## config.mk

```make
export PLATFORM = ihp-sg13g2
export DESIGN_NAME = mult_seq_nxn
export DESIGN_NICKNAME = d
export VERILOG_FILES = /design/src/rtl/mult_seq_nxn.sv
export SDC_FILE = /design/constraint.sdc
export NUM_CORES = 1
export LEC_CHECK = 0
export ABC_AREA = 1
export BUFFER_PORTS_ARGS = -buffer_cell sg13g2_buf_1
export CAP_MARGIN = 25
export CELL_PAD_IN_SITES_DETAIL_PLACEMENT = 0
export CELL_PAD_IN_SITES_GLOBAL_PLACEMENT = 1
export CORE_MARGIN = 22
export CORE_UTILIZATION = 48
export DETAILED_ROUTE_END_ITERATION = 12
export GPL_TIMING_DRIVEN = 0
export PLACE_DENSITY_LB_ADDON = 0.08
export SLEW_MARGIN = 0
export SYNTH_ARGS = -nofsm -noshare
export SYNTH_HDL_FRONTEND = slang
export SYNTH_SLANG_ARGS = --single-unit
```

## constraint.sdc

```tcl
create_clock -name clk -period 2.4 [get_ports clk]
set_clock_uncertainty 0.05 [all_clocks]
set_input_delay 0.48 -clock clk [delete_from_list [all_inputs] [get_ports clk]]
set_output_delay 0.48 -clock clk [all_outputs]
set_load 0.02 [all_outputs]
```

## src/rtl/mult_seq_nxn.sv

```systemverilog
// Sequential WIDTH x WIDTH shift-add multiplier with start/done handshake.
// Signed operands are multiplied as magnitudes and the sign is applied at completion.
module mult_seq_nxn #(
   parameter int WIDTH = 4
) (
   input  logic                 clk,
   input  logic                 rst,
   input  logic                 start,
   input  logic                 is_signed,
   input  logic [WIDTH-1:0]     A,
   input  logic [WIDTH-1:0]     B,
   output logic                 busy,
   output logic                 done,
   output logic [2*WIDTH-1:0]   Product
);

   localparam int PW = 2 * WIDTH;
   localparam int CW = $clog2(WIDTH + 1);

   typedef enum logic [1:0] {
      S_IDLE = 2'd0,
      S_RUN  = 2'd1,
      S_DONE = 2'd2
   } state_t;

   state_t            state_q, state_d;
   logic [WIDTH-1:0]  mcand_q, mcand_d;
   logic [WIDTH-1:0]  mplier_q, mplier_d;
   logic              neg_q, neg_d;
   logic [PW:0]       acc_q, acc_d;
   logic [CW-1:0]     cnt_q, cnt_d;
   logic [PW-1:0]     prod_q, prod_d;
   logic              busy_q, done_q;
   logic [WIDTH:0]    sum_s;

   // Two's-complement magnitude; -2^(WIDTH-1) maps to 2^(WIDTH-1), which still fits unsigned
   function automatic logic [WIDTH-1:0] magnitude(input logic [WIDTH-1:0] v, input logic sgn);
      logic [WIDTH-1:0] m;
      if (sgn && v[WIDTH-1]) begin
         m = ~v + WIDTH'(1);
      end else begin
         m = v;
      end
      return m;
   endfunction

   // Next-state and datapath: capture on acceptance, one shift-add step per RUN edge
   always_comb begin
      state_d  = state_q;
      mcand_d  = mcand_q;
      mplier_d = mplier_q;
      neg_d    = neg_q;
      acc_d    = acc_q;
      cnt_d    = cnt_q;
      prod_d   = prod_q;
      sum_s    = acc_q[PW:WIDTH] + (mplier_q[0] ? {1'b0, mcand_q} : {(WIDTH+1){1'b0}});
      case (state_q)
         S_IDLE, S_DONE: begin
            if (start) begin
               mcand_d  = magnitude(A, is_signed);
               mplier_d = magnitude(B, is_signed);
               neg_d    = is_signed & (A[WIDTH-1] ^ B[WIDTH-1]);
               acc_d    = '0;
               cnt_d    = CW'(WIDTH);
               state_d  = S_RUN;
            end else begin
               state_d  = S_IDLE;
            end
         end
         S_RUN: begin
            // The carry out of the upper-half add lands in the top bit before shifting
            acc_d    = {sum_s, acc_q[WIDTH-1:0]} >> 1;
            mplier_d = mplier_q >> 1;
            cnt_d    = cnt_q - CW'(1);
            if (cnt_q == CW'(1)) begin
               prod_d  = neg_q ? (~acc_d[PW-1:0] + PW'(1)) : acc_d[PW-1:0];
               state_d = S_DONE;
            end else begin
               state_d = S_RUN;
            end
         end
         default: begin
            state_d = S_IDLE;
         end
      endcase
   end

   // State, datapath and registered handshake outputs
   always_ff @(posedge clk) begin
      if (rst) begin
         state_q  <= S_IDLE;
         mcand_q  <= '0;
         mplier_q <= '0;
         neg_q    <= 1'b0;
         acc_q    <= '0;
         cnt_q    <= '0;
         prod_q   <= '0;
         busy_q   <= 1'b0;
         done_q   <= 1'b0;
      end else begin
         state_q  <= state_d;
         mcand_q  <= mcand_d;
         mplier_q <= mplier_d;
         neg_q    <= neg_d;
         acc_q    <= acc_d;
         cnt_q    <= cnt_d;
         prod_q   <= prod_d;
         busy_q   <= (state_d == S_RUN);
         done_q   <= (state_d == S_DONE);
      end
   end

   assign busy    = busy_q;
   assign done    = done_q;
   assign Product = prod_q;

endmodule

```

After elaboration in Yosys (flattened, before gate mapping):

Cells that the tools add are included.

* $add $sub $neg: 5
* equality and inequality tests: 6
* muxes and demuxes: 13
* bitwise operators: 5
* reductions and logical operators: 8

Operator list (count)
* $pmux 9 s2: 1
* $mux 4: 4
* $mux 9: 1
* $add 4x1->4 const B: 2
* $add 8x1->8 const B: 1
* $mux 8: 1
* $not 4->4: 2
* $not 8->8: 1
* $pmux 4 s2: 1
* $pmux 3 s2: 1
* $reduce_and 2->1: 3
* $add 5x4->5: 1
* $eq 2x1->1 const B: 2
* $eq 2x2->1 const B: 2
* $pmux 2 s2: 1
* $eq 3x1->1 const B: 1
* $mux 3: 1
* $sub 3x1->3 const B: 1
* $logic_and 1x1->1: 2
* $logic_not 2->1: 1
* $mux 2: 1
* $ne 2x2->1 const B: 1
* $reduce_bool 2->1: 1
* $reduce_or 2->1: 1
* 3 further kinds: 3

* bits in registers: 33
* word-level logic and storage cells: 46

Logic depth before layout (Yosys ltp):

Gate-level depths: netlist of the first run.

* depth after elaboration: 5
* depth in mapped cells: 12

Worst setup path after synthesis of the first run:

Ideal clock, no wire load.

* path kind: input-to-reg
* start: in start
* end: reg acc_q[3]
* setup time: 0.122 ns
* arrival: 1.042 ns
* required time: 2.228 ns
* setup slack: 1.185 ns
* cell stages on the path: 6
* buffers on the path: 1
* cells stage by stage: nand2_1 -> inv_1 -> nor2_1 -> buf_1 -> a22oi_1 -> nor2_1

* longest elaborated chain between the ends: 2

RTL lines
* start: declaration: line 8 `input logic start,`
* $ne 2x2->1 (no line)
* $reduce_and 2->1 (no line)
* end signal: assignment: line 95 `acc_q <= '0;`
* end signal: assignment: line 105 `acc_q <= acc_d;`
* end: declaration: line 30 `logic [PW:0] acc_q, acc_d;`

Every way passes these cells.
A chain may end at the register's enable or synchronous reset.

Worst setup path in the final report of the first run:

* start: reg mplier_q[0]
* end: reg prod_q[7] (netlist: Product[7])

* longest elaborated chain between the ends: 5

RTL lines
* start: declaration: line 28 `logic [WIDTH-1:0] mplier_q, mplier_d;`
* start signal: assignment: line 103 `mplier_q <= mplier_d;`
* $mux 4 (*): line 56 `sum_s = acc_q[PW:WIDTH] + (mplier_q[0] ? {1'b0, mcand_q} : {(WIDTH+1){1'b0}});`
* $add 5x4->5 (*): line 56
* $not 8->8: line 76 `prod_d = neg_q ? (~acc_d[PW-1:0] + PW'(1)) : acc_d[PW-1:0];`
* $add 8x1->8: line 76
* $mux 8 (*): line 76
* end signal: assignment: line 107 `prod_q <= prod_d;`
* end: declaration: line 32 `logic [PW-1:0] prod_q, prod_d;`

Mark *: on every way between the ends. The rest lies on a longest branch, timed or not.

==> key figures, run 1 <==
Detailed routing
  – Via density: 5.26
  – DR iter-0 viols: 96
  – Post-route ant nets: 0
  – Final Routed Wirelength: 5060 um
  – WL per Instance: 18.7 um
  – DRC viols: 0
  – TritonRoute pass-1 iters: 4
  – Vias post-DR: 1,419

Power
  – Max IR drop VDD: 0.00263 V
  – Clock Power Share: 0.252
  – Sequential power share: 0.665
  – Power density cells: 300 nW/um^2
  – Total power: 0.00104 W
  – Combinational share of power: 0.083
  – Int Pwr: 0.000850 W
  – Static Leakage: 159 nW
  – Net Switching: 0.000188 W
  – Sw Ratio: 0.181

Critical path
  – Data arrival, critical path: 1560 ps
  – CP max FO: 8
  – Crit path kind: reg2reg
  – CP endpoint kind: register
  – Worst EP required: 2450 ps
  – Startpoint types: register

Floorplanning
  – Core Rows: 20
  – Die ar.: 14,900 sq um
  – # IOs: 22
  – CORE AREA: 5880 sq um
  – Die W: 122 um
  – Die Y: 122 um
  – Initial Utilization: 0.495
  – TAP cells: 0

STA
  – Worst-margin pin slew: 200 ps
  – RSZ-0062 raised after global routing: no
  – Pins Over Slew Limit: 0
  – Highest Clock Rate: 662 MHz
  – Pins over their fanout limit: 0
  – Final Worst Setup Slack: 889 ps
  – Setup-failing EPs final: 0
  – Sum Neg Setup Slack: 0 ps
  – Minimum clock period: 1510 ps
  – Hold Vio Cnt, Final: 0
  – Crit share post-route: 0.630
  – Worst slew margin: 0.920

Clocking
  – Total CTS buffers: 9
  – H-tree depth: 3
  – Clock Path Buffers: 2
  – Cts repair resizes: 0
  – Clk Tree Root Cell: buf_4
  – Sink Count: 29
  – Setup Fix Bufs, Post-CTS: 0
  – Worst-Skew Late Latency: 220 ps
  – Hold_buf cts: 0
  – Clock slew at reported path FFs: 40 ps
  – CTS tree: built

Synth
  – Top-count cell post-synth: nand2_1
  – Yosys cell types: 21
  – XOR/XNOR share of the synthesized area: 0.0349
  – Top-area cell type share of the netlist area: 0.488
  – Syn Std Cell Area: 2910 sq um
  – Register area share after synthesis: 0.488
  – Post-synthesis compound-gate area fraction: 0.194
  – Simple-gate share of the synthesized area: 0.209
  – Multiplexer share of the synthesized area: 0
  – Combinational family with the most area after synthesis: simple AND/OR/NAND/NOR gates
  – Synth Warn #: 1
  – Avg Inst Size Synth: 14.3 sq um
  – Commonest register cell after synthesis: dfrbpq_1
  – Leading area contributor after synthesis: dfrbpq_1
  – Syn Inst Count: 203
  – Yosys reg bits: 29
  – Synth top area cells: dfrbpq_1 (49%), a21oi_1 (9.0%), nand2_1 (7.5%), o21ai_1 (6.2%), nand3_1 (4.7%)
  – Commonest cells post-synth: nand2_1 (30), a21oi_1 (29), dfrbpq_1 (29), inv_1 (24), o21ai_1 (20)

Run status
  – Status: completed

GRT
  – Total GRT Usage: 0.0522
  – Initial antenna violation count: 0
  – First-pass GRT wire length: 8240 um
  – Pin count of the biggest net entering global routing: 9
  – Vias in the first global route: 1,496
  – GRT overflow: 0

Finish
  – Antenna cells: 0
  – Final #Nets: 281
  – Layout area overhead: 18.8%
  – Share of cells above drive strength 1: 0.0667

Placement
  – GP Congestion: 0.496
  – Place WS: 742 ps
  – Post-DP HPWL: 4000 um
  – IO buf count: 20

Flow run
  – Max_cap viols: 0

Hold path
  – Hold crit path type: reg2reg
[layout make-up]
type                    count  area (sq um)
flip-flops and latches     29          1420
fillers                   356          2420
tie cells                  29           210
repair buffers             27           196
plain buffers               8          76.2
clock inverters             3          16.3
multi-input cells         141          1280
inverters                  24           131
clock buffers               9           131
[worst paths after layout]
check	cells after the start	to	startpoint	slack, ps
max	12	Product[7]	mplier_q[0]	890
min	2	Product[7]	Product[7]	250
max reg2reg	12	Product[7]	mplier_q[0]	890
min reg2reg	2	Product[7]	Product[7]	250
[through the flow]
stage / instance area [sq um] / utilization / hold slack [ps] / instances
final: 3460 / 0.588 / 247 / 270
after global routing: 3460 / 0.588 / 270 / 270
after CTS: 3460 / 0.588 / 253 / 270
after detailed placement: 3310 / 0.563 / 241 / 258
after global placement: 3260 / 0.554 / 241 / 251
after floorplan: 3110 / - / 225 / 231
[kinds of logic (layout without fill, tap and decap cells)]
kind of cell	count (synthesis)	after routing
other	1	29
buffers and inverters	32	71
xor gates and xnor gates	7	7
DFF	29	29
and+or+nand+nor	75	75
AOI/OAI and AO/OA	59	59
[per-layer routing]
metal   part of all wire  global-route usage  up-vias  wire length [um]
Metal5                 0                   0        -                 0
Metal4             0.025                   0        0               129
Metal3              0.45              0.0847       24              2280
Metal2              0.52               0.130      593              2650
Metal1                 -                   -      802                 -
[placed cells by master, fill, tap and decap left out, types with 2 or more instances in the layout]
cell type  synthesis  final
a22oi_1            6      6
nand2_2            5      5
nor3_1             4      4
nand2_1           30     30
nor2_1            17     17
nand3_1           15     15
inv_1             24     27
a21oi_1           29     29
dfrbpq_1          29     29
tiehi              1     29
buf_1              6     33
xnor2_1            7      7
nand2b_1           2      2
a21oi_2            2      2
o21ai_1           20     20
buf_4              0      9
[critical path, stage by stage, from the launching register on]
cell,delay [ps]
dfrbpq_1,200
buf_8,80
buf_1,150
nand3_1,210
o21ai_1,190
nand2_1,90
nand2_2,60
o21ai_1,100
nand2_1,50
nand2_1,50
nand2_1,40
nand3_1,80
nand2_1,50
[power groups by stage]
| stage | sequential (W) | combinational, W | clock [W] |
|---|---|---|---|
| final | 0.000691 | 0.0000862 | 0.000261 |
| after global routing | 0.000692 | 0.0000980 | 0.000288 |
| after CTS | 0.000691 | 0.0000868 | 0.000266 |
| after detailed placement | 0.000698 | 0.0000864 | 0 |
| after global placement | 0.000698 | 0.0000819 | 0 |
| after floorplan | 0.000698 | 0.0000560 | 0 |
[registers in the layout (all words and copies together) (netlist names)]
| name | count |
|---|---|
| Product | 8 |
| acc_q | 7 |
| mcand_q | 4 |
| mplier_q | 4 |
| cnt_q | 3 |
| busy | 1 |
| neg_q | 1 |
| state_q | 1 |
Power figures use the tool's default switching activity.
==> run 2, diff against run 1 <==
--- a/config.mk
+++ b/config.mk
@@ -5,13 +5,13 @@
 export SDC_FILE = /design/constraint.sdc
 export NUM_CORES = 1
 export LEC_CHECK = 0
-export ABC_AREA = 1
+export ABC_AREA = 0
 export BUFFER_PORTS_ARGS = -buffer_cell sg13g2_buf_1
 export CAP_MARGIN = 25
 export CELL_PAD_IN_SITES_DETAIL_PLACEMENT = 0
 export CELL_PAD_IN_SITES_GLOBAL_PLACEMENT = 1
 export CORE_MARGIN = 22
-export CORE_UTILIZATION = 48
+export CORE_UTILIZATION = 45
 export DETAILED_ROUTE_END_ITERATION = 12
 export GPL_TIMING_DRIVEN = 0
 export PLACE_DENSITY_LB_ADDON = 0.08
==> constraint.sdc (replaced) <==
create_clock -name clk -period 1.5 [get_ports clk]
set_clock_uncertainty 0.05 [all_clocks]
set_input_delay 0.3 -clock clk [delete_from_list [all_inputs] [get_ports clk]]
set_output_delay 0.3 -clock clk [all_outputs]
set_load 0.02 [all_outputs]
==> run 2 against run 1 <==
Net effect: clock-buffer cell count unchanged; critical endpoint is now Product[6]; largest power group unchanged; worst hold slack worse by 26 ps; power up 59%; largest cell class is now multi-input gates; utilization fell by 2.2 points; sequential cell count stayed put.
==> key figures, run 2 <==
Power
  – Int Pwr: 0.00136 W
  – Max IR drop VDD: 0.00365 V
  – Sw Ratio: 0.175
  – Net Switching: 0.000288 W
  – Power density cells: 448 nW/um^2
  – Static Leakage: 184 nW
  – Sequential power share: 0.667
  – Clock Power Share: 0.246
  – Combinational share of power: 0.087

Critical path
  – Crit path kind: reg2reg
  – CP max FO: 6
  – Slowest Stage Delay on Critical Path: 260 ps
  – Most frequent CP cell: nand3_1
  – Startpoint types: register
  – Data arrival, critical path: 1450 ps
  – Delay-heaviest family, CP: simple AND/OR/NAND/NOR gates
  – Critical-path top delay cell: or4_2
  – CP endpoint kind: register
  – Worst-path cell chain: a22oi_1, or3_1, a21o_1, xor2_1, nand3_1, or4_2, nand3_1
  – Buffers and inverters on the worst path: 0
  – Worst EP required: 1550 ps

Finish
  – Layout area overhead: 21.1%
  – Final #Nets: 294
  – Antenna cells: 0
  – Finished Layout Cells: 283
  – Multi-input gate area: 1520 sq um
  – Final Util: 0.566
  – Storage cell area: 1430 sq um
  – Share of cells above drive strength 1: 0.0565
  – Commonest non-fill, non-tap cell in the layout: buf_1
  – Fillers: 389
  – Largest register FFs: 8
  – Final Cell Area: 3690 sq um
  – Leading cell types in the layout, fill and taps excluded: buf_1 (46), tiehi (29), nand2_1 (26), nor2_1 (26), dfrbpq_1 (25)

STA
  – Worst-margin pin slew: 215 ps
  – Minimum clock period: 1410 ps
  – Worst slew margin: 0.914
  – Pins Over Slew Limit: 0
  – Hold Vio Cnt, Final: 0
  – Pins over their fanout limit: 0
  – Highest Clock Rate: 711 MHz
  – Final Worst Setup Slack: 94.2 ps
  – Sum Neg Setup Slack: 0 ps
  – Setup-failing EPs final: 0
  – Crit share post-route: 0.937

Synth
  – Avg Inst Size Synth: 14.9 sq um
  – Yosys reg bits: 29
  – XOR/XNOR share of the synthesized area: 0.0715
  – Synth Warn #: 1
  – Synth top area cells: dfrbpq_1 (47%), nand2_1 (6.2%), nor2_1 (6.2%), a21oi_1 (5.7%), xnor2_1 (4.3%)
  – Commonest register cell after synthesis: dfrbpq_1
  – Yosys cell types: 26
  – Top-count cell post-synth: dfrbpq_1
  – Leading area contributor after synthesis: dfrbpq_1
  – Simple-gate share of the synthesized area: 0.272
  – Multiplexer share of the synthesized area: 0.0238
  – Commonest cells post-synth: dfrbpq_1 (29), nand2_1 (26), nor2_1 (26), a21oi_1 (19), nand3_1 (13)
  – Register area share after synthesis: 0.467
  – Post-synthesis compound-gate area fraction: 0.132
  – Top-area cell type share of the netlist area: 0.467
  – Combinational family with the most area after synthesis: simple AND/OR/NAND/NOR gates
  – Syn Std Cell Area: 3040 sq um
  – Syn Inst Count: 204

Floorplanning
  – Core Rows: 21
  – Die W: 126 um
  – Die ar.: 15,900 sq um
  – TAP cells: 0
  – CORE AREA: 6520 sq um
  – # IOs: 22
  – Initial Utilization: 0.467
  – Die Y: 126 um

Placement
  – Placed insts: 261
  – Placed Area: 3460 sq um
  – GP Congestion: 0.483
  – Post-DP HPWL: 4390 um
  – IO buf count: 21
  – Place WS: -26.5 ps

Flow run
  – Max_cap viols: 0

Detailed routing
  – Final Routed Wirelength: 5740 um
  – Metal2 Routed Length: 3230 um
  – WL Metal3: 2360 um
  – DRC viols: 0
  – WL per Instance: 20.3 um
  – Vias post-DR: 1,526
  – Via density: 5.39
  – Post-route ant nets: 0
  – TritonRoute pass-1 iters: 4
  – DR iter-0 viols: 107
  – Metal4 wire len: 149 um

Clocking
  – Total CTS buffers: 9
  – Clock Path Buffers: 2
  – Clk Tree Root Cell: buf_4
  – CTS tree: built
  – Clock slew at reported path FFs: 40 ps
  – H-tree depth: 3
  – Worst-Skew Late Latency: 220 ps
  – Sink Count: 29

Run status
  – Status: completed

GRT
  – Pin count of the biggest net entering global routing: 9
  – Total GRT Usage: 0.0536
  – Initial antenna violation count: 0
  – First-pass GRT wire length: 9450 um
  – Vias in the first global route: 1,587
  – GRT overflow: 0

Hold path
  – Hold crit path type: in2reg
## run 2: cell count changes in the layout (fill, tap and decap cells not counted), moves of 5 or more
| cell | previous run | this run |
|---|---|---|
| nor2_1 | 17 | 26 |
| a22oi_1 | 6 | 11 |
| a21oi_1 | 29 | 19 |
| nand2_2 | 5 | 0 |
| or2_1 | 0 | 6 |
| o21ai_1 | 20 | 9 |
| xor2_1 | 0 | 6 |
| buf_1 | 33 | 46 |
| inv_1 | 27 | 10 |
## run 2: worst min-delay path, delay by kind of cell
| kind | cells | cell delay (ps) |
|---|---|---|
| and+or+nand+nor | 1 | 40 |
| AOI/OAI and AO/OA | 1 | 50 |
| buffers and inverters | 1 | 70 |
## run 2: timing repair
action,CTS,global route
resized for setup,0,4
setup endpoints to repair,2,2
pin swaps,2,3
hold buffers,0,0
setup buffers,6,4
## run 2: logic make-up (layout without fill, tap and decap cells)
logic type,count (synthesis),in the layout
AND/OR/NAND/NOR,99,99
AO/OA/AOI/OAI,41,41
flip-flops,29,29
XOR/XNOR,15,15
buffers and inverters,15,66
multiplexers,4,4
other,1,29
## run 2: worst paths after layout
kind | slack (ps) | endpoint | cells after the start | startpoint
worst min-delay path | 220 | mcand_q[0] | 3 | A[0]
worst max-delay path | 90 | Product[6] | 7 | acc_q[4]
worst max register to register | 90 | Product[6] | 7 | acc_q[4]
worst min register to register | 240 | Product[5] | 2 | Product[5]
## run 2: stage by stage
| stage | hold WS [ps] | total power, W |
|---|---|---|
| 6_report | 221 | 0.00165 |
| 3_3_place_gp | 234 | 0.00124 |
| 5_1_grt | 222 | 0.00172 |
| 3_5_place_dp | 232 | 0.00125 |
| 4_1_cts | 215 | 0.00166 |
| 2_1_floorplan | 228 | 0.00120 |
## run 2: power by group through the flow
stage                     combinational [W]  clock (W)  sequential, W
after global routing               0.000164   0.000453        0.00110
after CTS                          0.000139   0.000419        0.00110
final                              0.000143   0.000406        0.00110
after floorplan                   0.0000893          0        0.00111
after global placement             0.000129          0        0.00111
after detailed placement           0.000136          0        0.00111
## run 2: layer usage
metal   GRT usage  up-vias  part of all wire
Metal1          -      843                 -
Metal4          0        0             0.026
Metal2      0.138      656              0.56
Metal3     0.0830       27              0.41
Metal5          0        -                 0
## run 2: area by class of cell
type | count | area share
multi-input cells | 159 | 0.412
flip-flops and latches | 29 | 0.387
repair buffers | 39 | 0.0773
tie cells | 29 | 0.0571
clock buffers | 9 | 0.0354
plain buffers | 8 | 0.0157
inverters | 7 | 0.0103
clock inverters | 3 | 0.00443
==> run 3, diff against run 2 <==
--- a/config.mk
+++ b/config.mk
@@ -11,11 +11,10 @@
 export CELL_PAD_IN_SITES_DETAIL_PLACEMENT = 0
 export CELL_PAD_IN_SITES_GLOBAL_PLACEMENT = 1
 export CORE_MARGIN = 22
-export CORE_UTILIZATION = 45
+export CORE_UTILIZATION = 30
 export DETAILED_ROUTE_END_ITERATION = 12
 export GPL_TIMING_DRIVEN = 0
 export PLACE_DENSITY_LB_ADDON = 0.08
-export SLEW_MARGIN = 0
 export SYNTH_ARGS = -nofsm -noshare
 export SYNTH_HDL_FRONTEND = slang
 export SYNTH_SLANG_ARGS = --single-unit
==> run 3 against run 2 <==
Net effect: combinational power rose by 3%; via count rose by 1.2%; non-clock buffer count rose by 3; die area rose by 31%; setup slack got worse by 7.9 ps; highest routed layer unchanged; largest power group unchanged; clock power rose by 5.4%; largest cell class unchanged; cell count rose by 1.1%; sequential power barely moved; critical path type unchanged.
==> key figures, run 3 (same netlist as run 2, synthesis figures left out) <==
STA
  – Pins Over Slew Limit: 0
  – Pins over their fanout limit: 0
  – Worst slew margin: 0.907
  – Hold Vio Cnt, Final: 0
  – Final Worst Setup Slack: 86.3 ps
  – Minimum clock period: 1410 ps
  – Worst-margin pin slew: 233 ps
  – RSZ-0062 raised after global routing: yes
  – Crit share post-route: 0.942
  – Highest Clock Rate: 707 MHz
  – Setup-failing EPs final: 0

Clocking
  – CTS tree: built
  – Clock Path Buffers: 2
  – H-tree depth: 3
  – Clock slew at reported path FFs: 40 ps
  – Clk Tree Root Cell: buf_4
  – Total CTS buffers: 9
  – Sink Count: 29
  – Worst-Skew Late Latency: 230 ps

Finish
  – Layout area overhead: 21.9%
  – Largest register FFs: 8
  – Final #Nets: 297
  – Share of cells above drive strength 1: 0.0594
  – Leading cell types in the layout, fill and taps excluded: buf_1 (48), tiehi (29), nand2_1 (26), nor2_1 (26), dfrbpq_1 (25)
  – Fillers: 690
  – Antenna cells: 0
  – Commonest non-fill, non-tap cell in the layout: buf_1

Power
  – Total power: 0.00167 W
  – Static Leakage: 384 nW
  – Int Pwr: 0.00136 W
  – Combinational share of power: 0.088
  – Max IR drop VDD: 0.00301 V
  – Clock Power Share: 0.256
  – Sw Ratio: 0.187
  – Sequential power share: 0.657
  – Power density cells: 451 nW/um^2
  – Net Switching: 0.000312 W

Placement
  – IO buf count: 21
  – Post-DP HPWL: 4750 um
  – GP Congestion: 0.471
  – Place WS: -73.5 ps

Run status
  – Status: completed

Detailed routing
  – DRC viols: 0
  – DR iter-0 viols: 90
  – Final Routed Wirelength: 6340 um
  – TritonRoute pass-1 iters: 4
  – Post-route ant nets: 0
  – Vias post-DR: 1,544
  – Via density: 5.40
  – WL per Instance: 22.2 um

Critical path
  – R2R Setup Slk: 90 ps
  – CP endpoint kind: register
  – Slowest Stage Delay on Critical Path: 240 ps
  – Worst EP required: 1570 ps
  – Crit path kind: reg2reg
  – Data arrival, critical path: 1480 ps
  – Startpoint types: register
  – Delay-heaviest family, CP: simple AND/OR/NAND/NOR gates
  – Buffers and inverters on the worst path: 2
  – Most frequent CP cell: buf_1
  – Worst-path cell chain: nor2b_1, and2_1, buf_1, buf_1, nand3_1, or2_2, and3_1
  – Critical-path top delay cell: nor2b_1
  – CP max FO: 8

Floorplanning
  – # IOs: 22
  – Die W: 145 um
  – Initial Utilization: 0.309
  – TAP cells: 0
  – Die Y: 145 um
  – Core Rows: 26
  – Die ar.: 20,900 sq um
  – CORE AREA: 9860 sq um

GRT
  – First-pass GRT wire length: 10,100 um
  – Total GRT Usage: 0.0439
  – Vias in the first global route: 1,619
  – Initial antenna violation count: 0
  – Pin count of the biggest net entering global routing: 9
  – GRT overflow: 0

Flow run
  – Max_cap viols: 0

Hold path
  – Hold crit path type: in2reg
-- run 3: changes by cell type in the layout (fill, tap and decap cells not counted) --
cell | before | now
buf_2 | 1 | 2
buf_1 | 46 | 48
-- run 3: metal layers --
layer / wire length [um] / GRT usage
Metal2: 3510 / 0.115
Metal3: 2740 / 0.0668
Metal4: 85 / 0
Metal5: 0 / 0
-- run 3: repair_timing --
action	4_1_cts	5_1_grt
setup buffers	5	8
pin swaps	2	3
hold buffers	0	0
setup endpoints to repair	2	3
resized for setup	0	4
-- run 3: cell type report --
class                   instances  area, sq um  share of cell area
multi-input cells             159         1520               0.410
repair buffers                 42          308              0.0831
clock inverters                 3         16.3             0.00440
inverters                       7         38.1              0.0103
plain buffers                   8         58.1              0.0156
clock buffers                   9          131              0.0352
flip-flops and latches         29         1430               0.385
tie cells                      29          210              0.0567
-- run 3: metrics by stage --
| step | instance area (sq um) | hold WS [ps] | util | setup TNS [ps] | cells |
|---|---|---|---|---|---|
| floorplan | 3250 | 228 | - | 0 | 232 |
| global placement | 3400 | 239 | 0.345 | -118 | 253 |
| detailed placement | 3460 | 241 | 0.351 | -99.4 | 261 |
| CTS | 3640 | 219 | 0.370 | 0 | 278 |
| global route | 3710 | 236 | 0.376 | -13.4 | 286 |
| finish | 3710 | 230 | 0.376 | 0 | 286 |
-- run 3: power by group through the flow --
stage | combinational (W) | sequential (W) | clock (W)
3_3_place_gp | 0.000134 | 0.00111 | 0
6_report | 0.000147 | 0.00110 | 0.000428
2_1_floorplan | 0.0000893 | 0.00111 | 0
5_1_grt | 0.000168 | 0.00110 | 0.000479
3_5_place_dp | 0.000142 | 0.00111 | 0
4_1_cts | 0.000144 | 0.00110 | 0.000446
-- run 3: path summary, 6_finish.rpt --
path,cells after the start,start,endpoint
max,7,busy,Product[7]
min,3,A[0],mcand_q[0]
max reg2reg,7,busy,Product[7]
min reg2reg,2,Product[5],Product[5]
-- run 3: worst register-to-register path, stage by stage (launching register included) --
cell	delay (ps)
dfrbpq_1	210
nor2b_1	240
and2_1	140
buf_1	100
buf_1	200
nand3_1	150
or2_2	160
and3_1	70
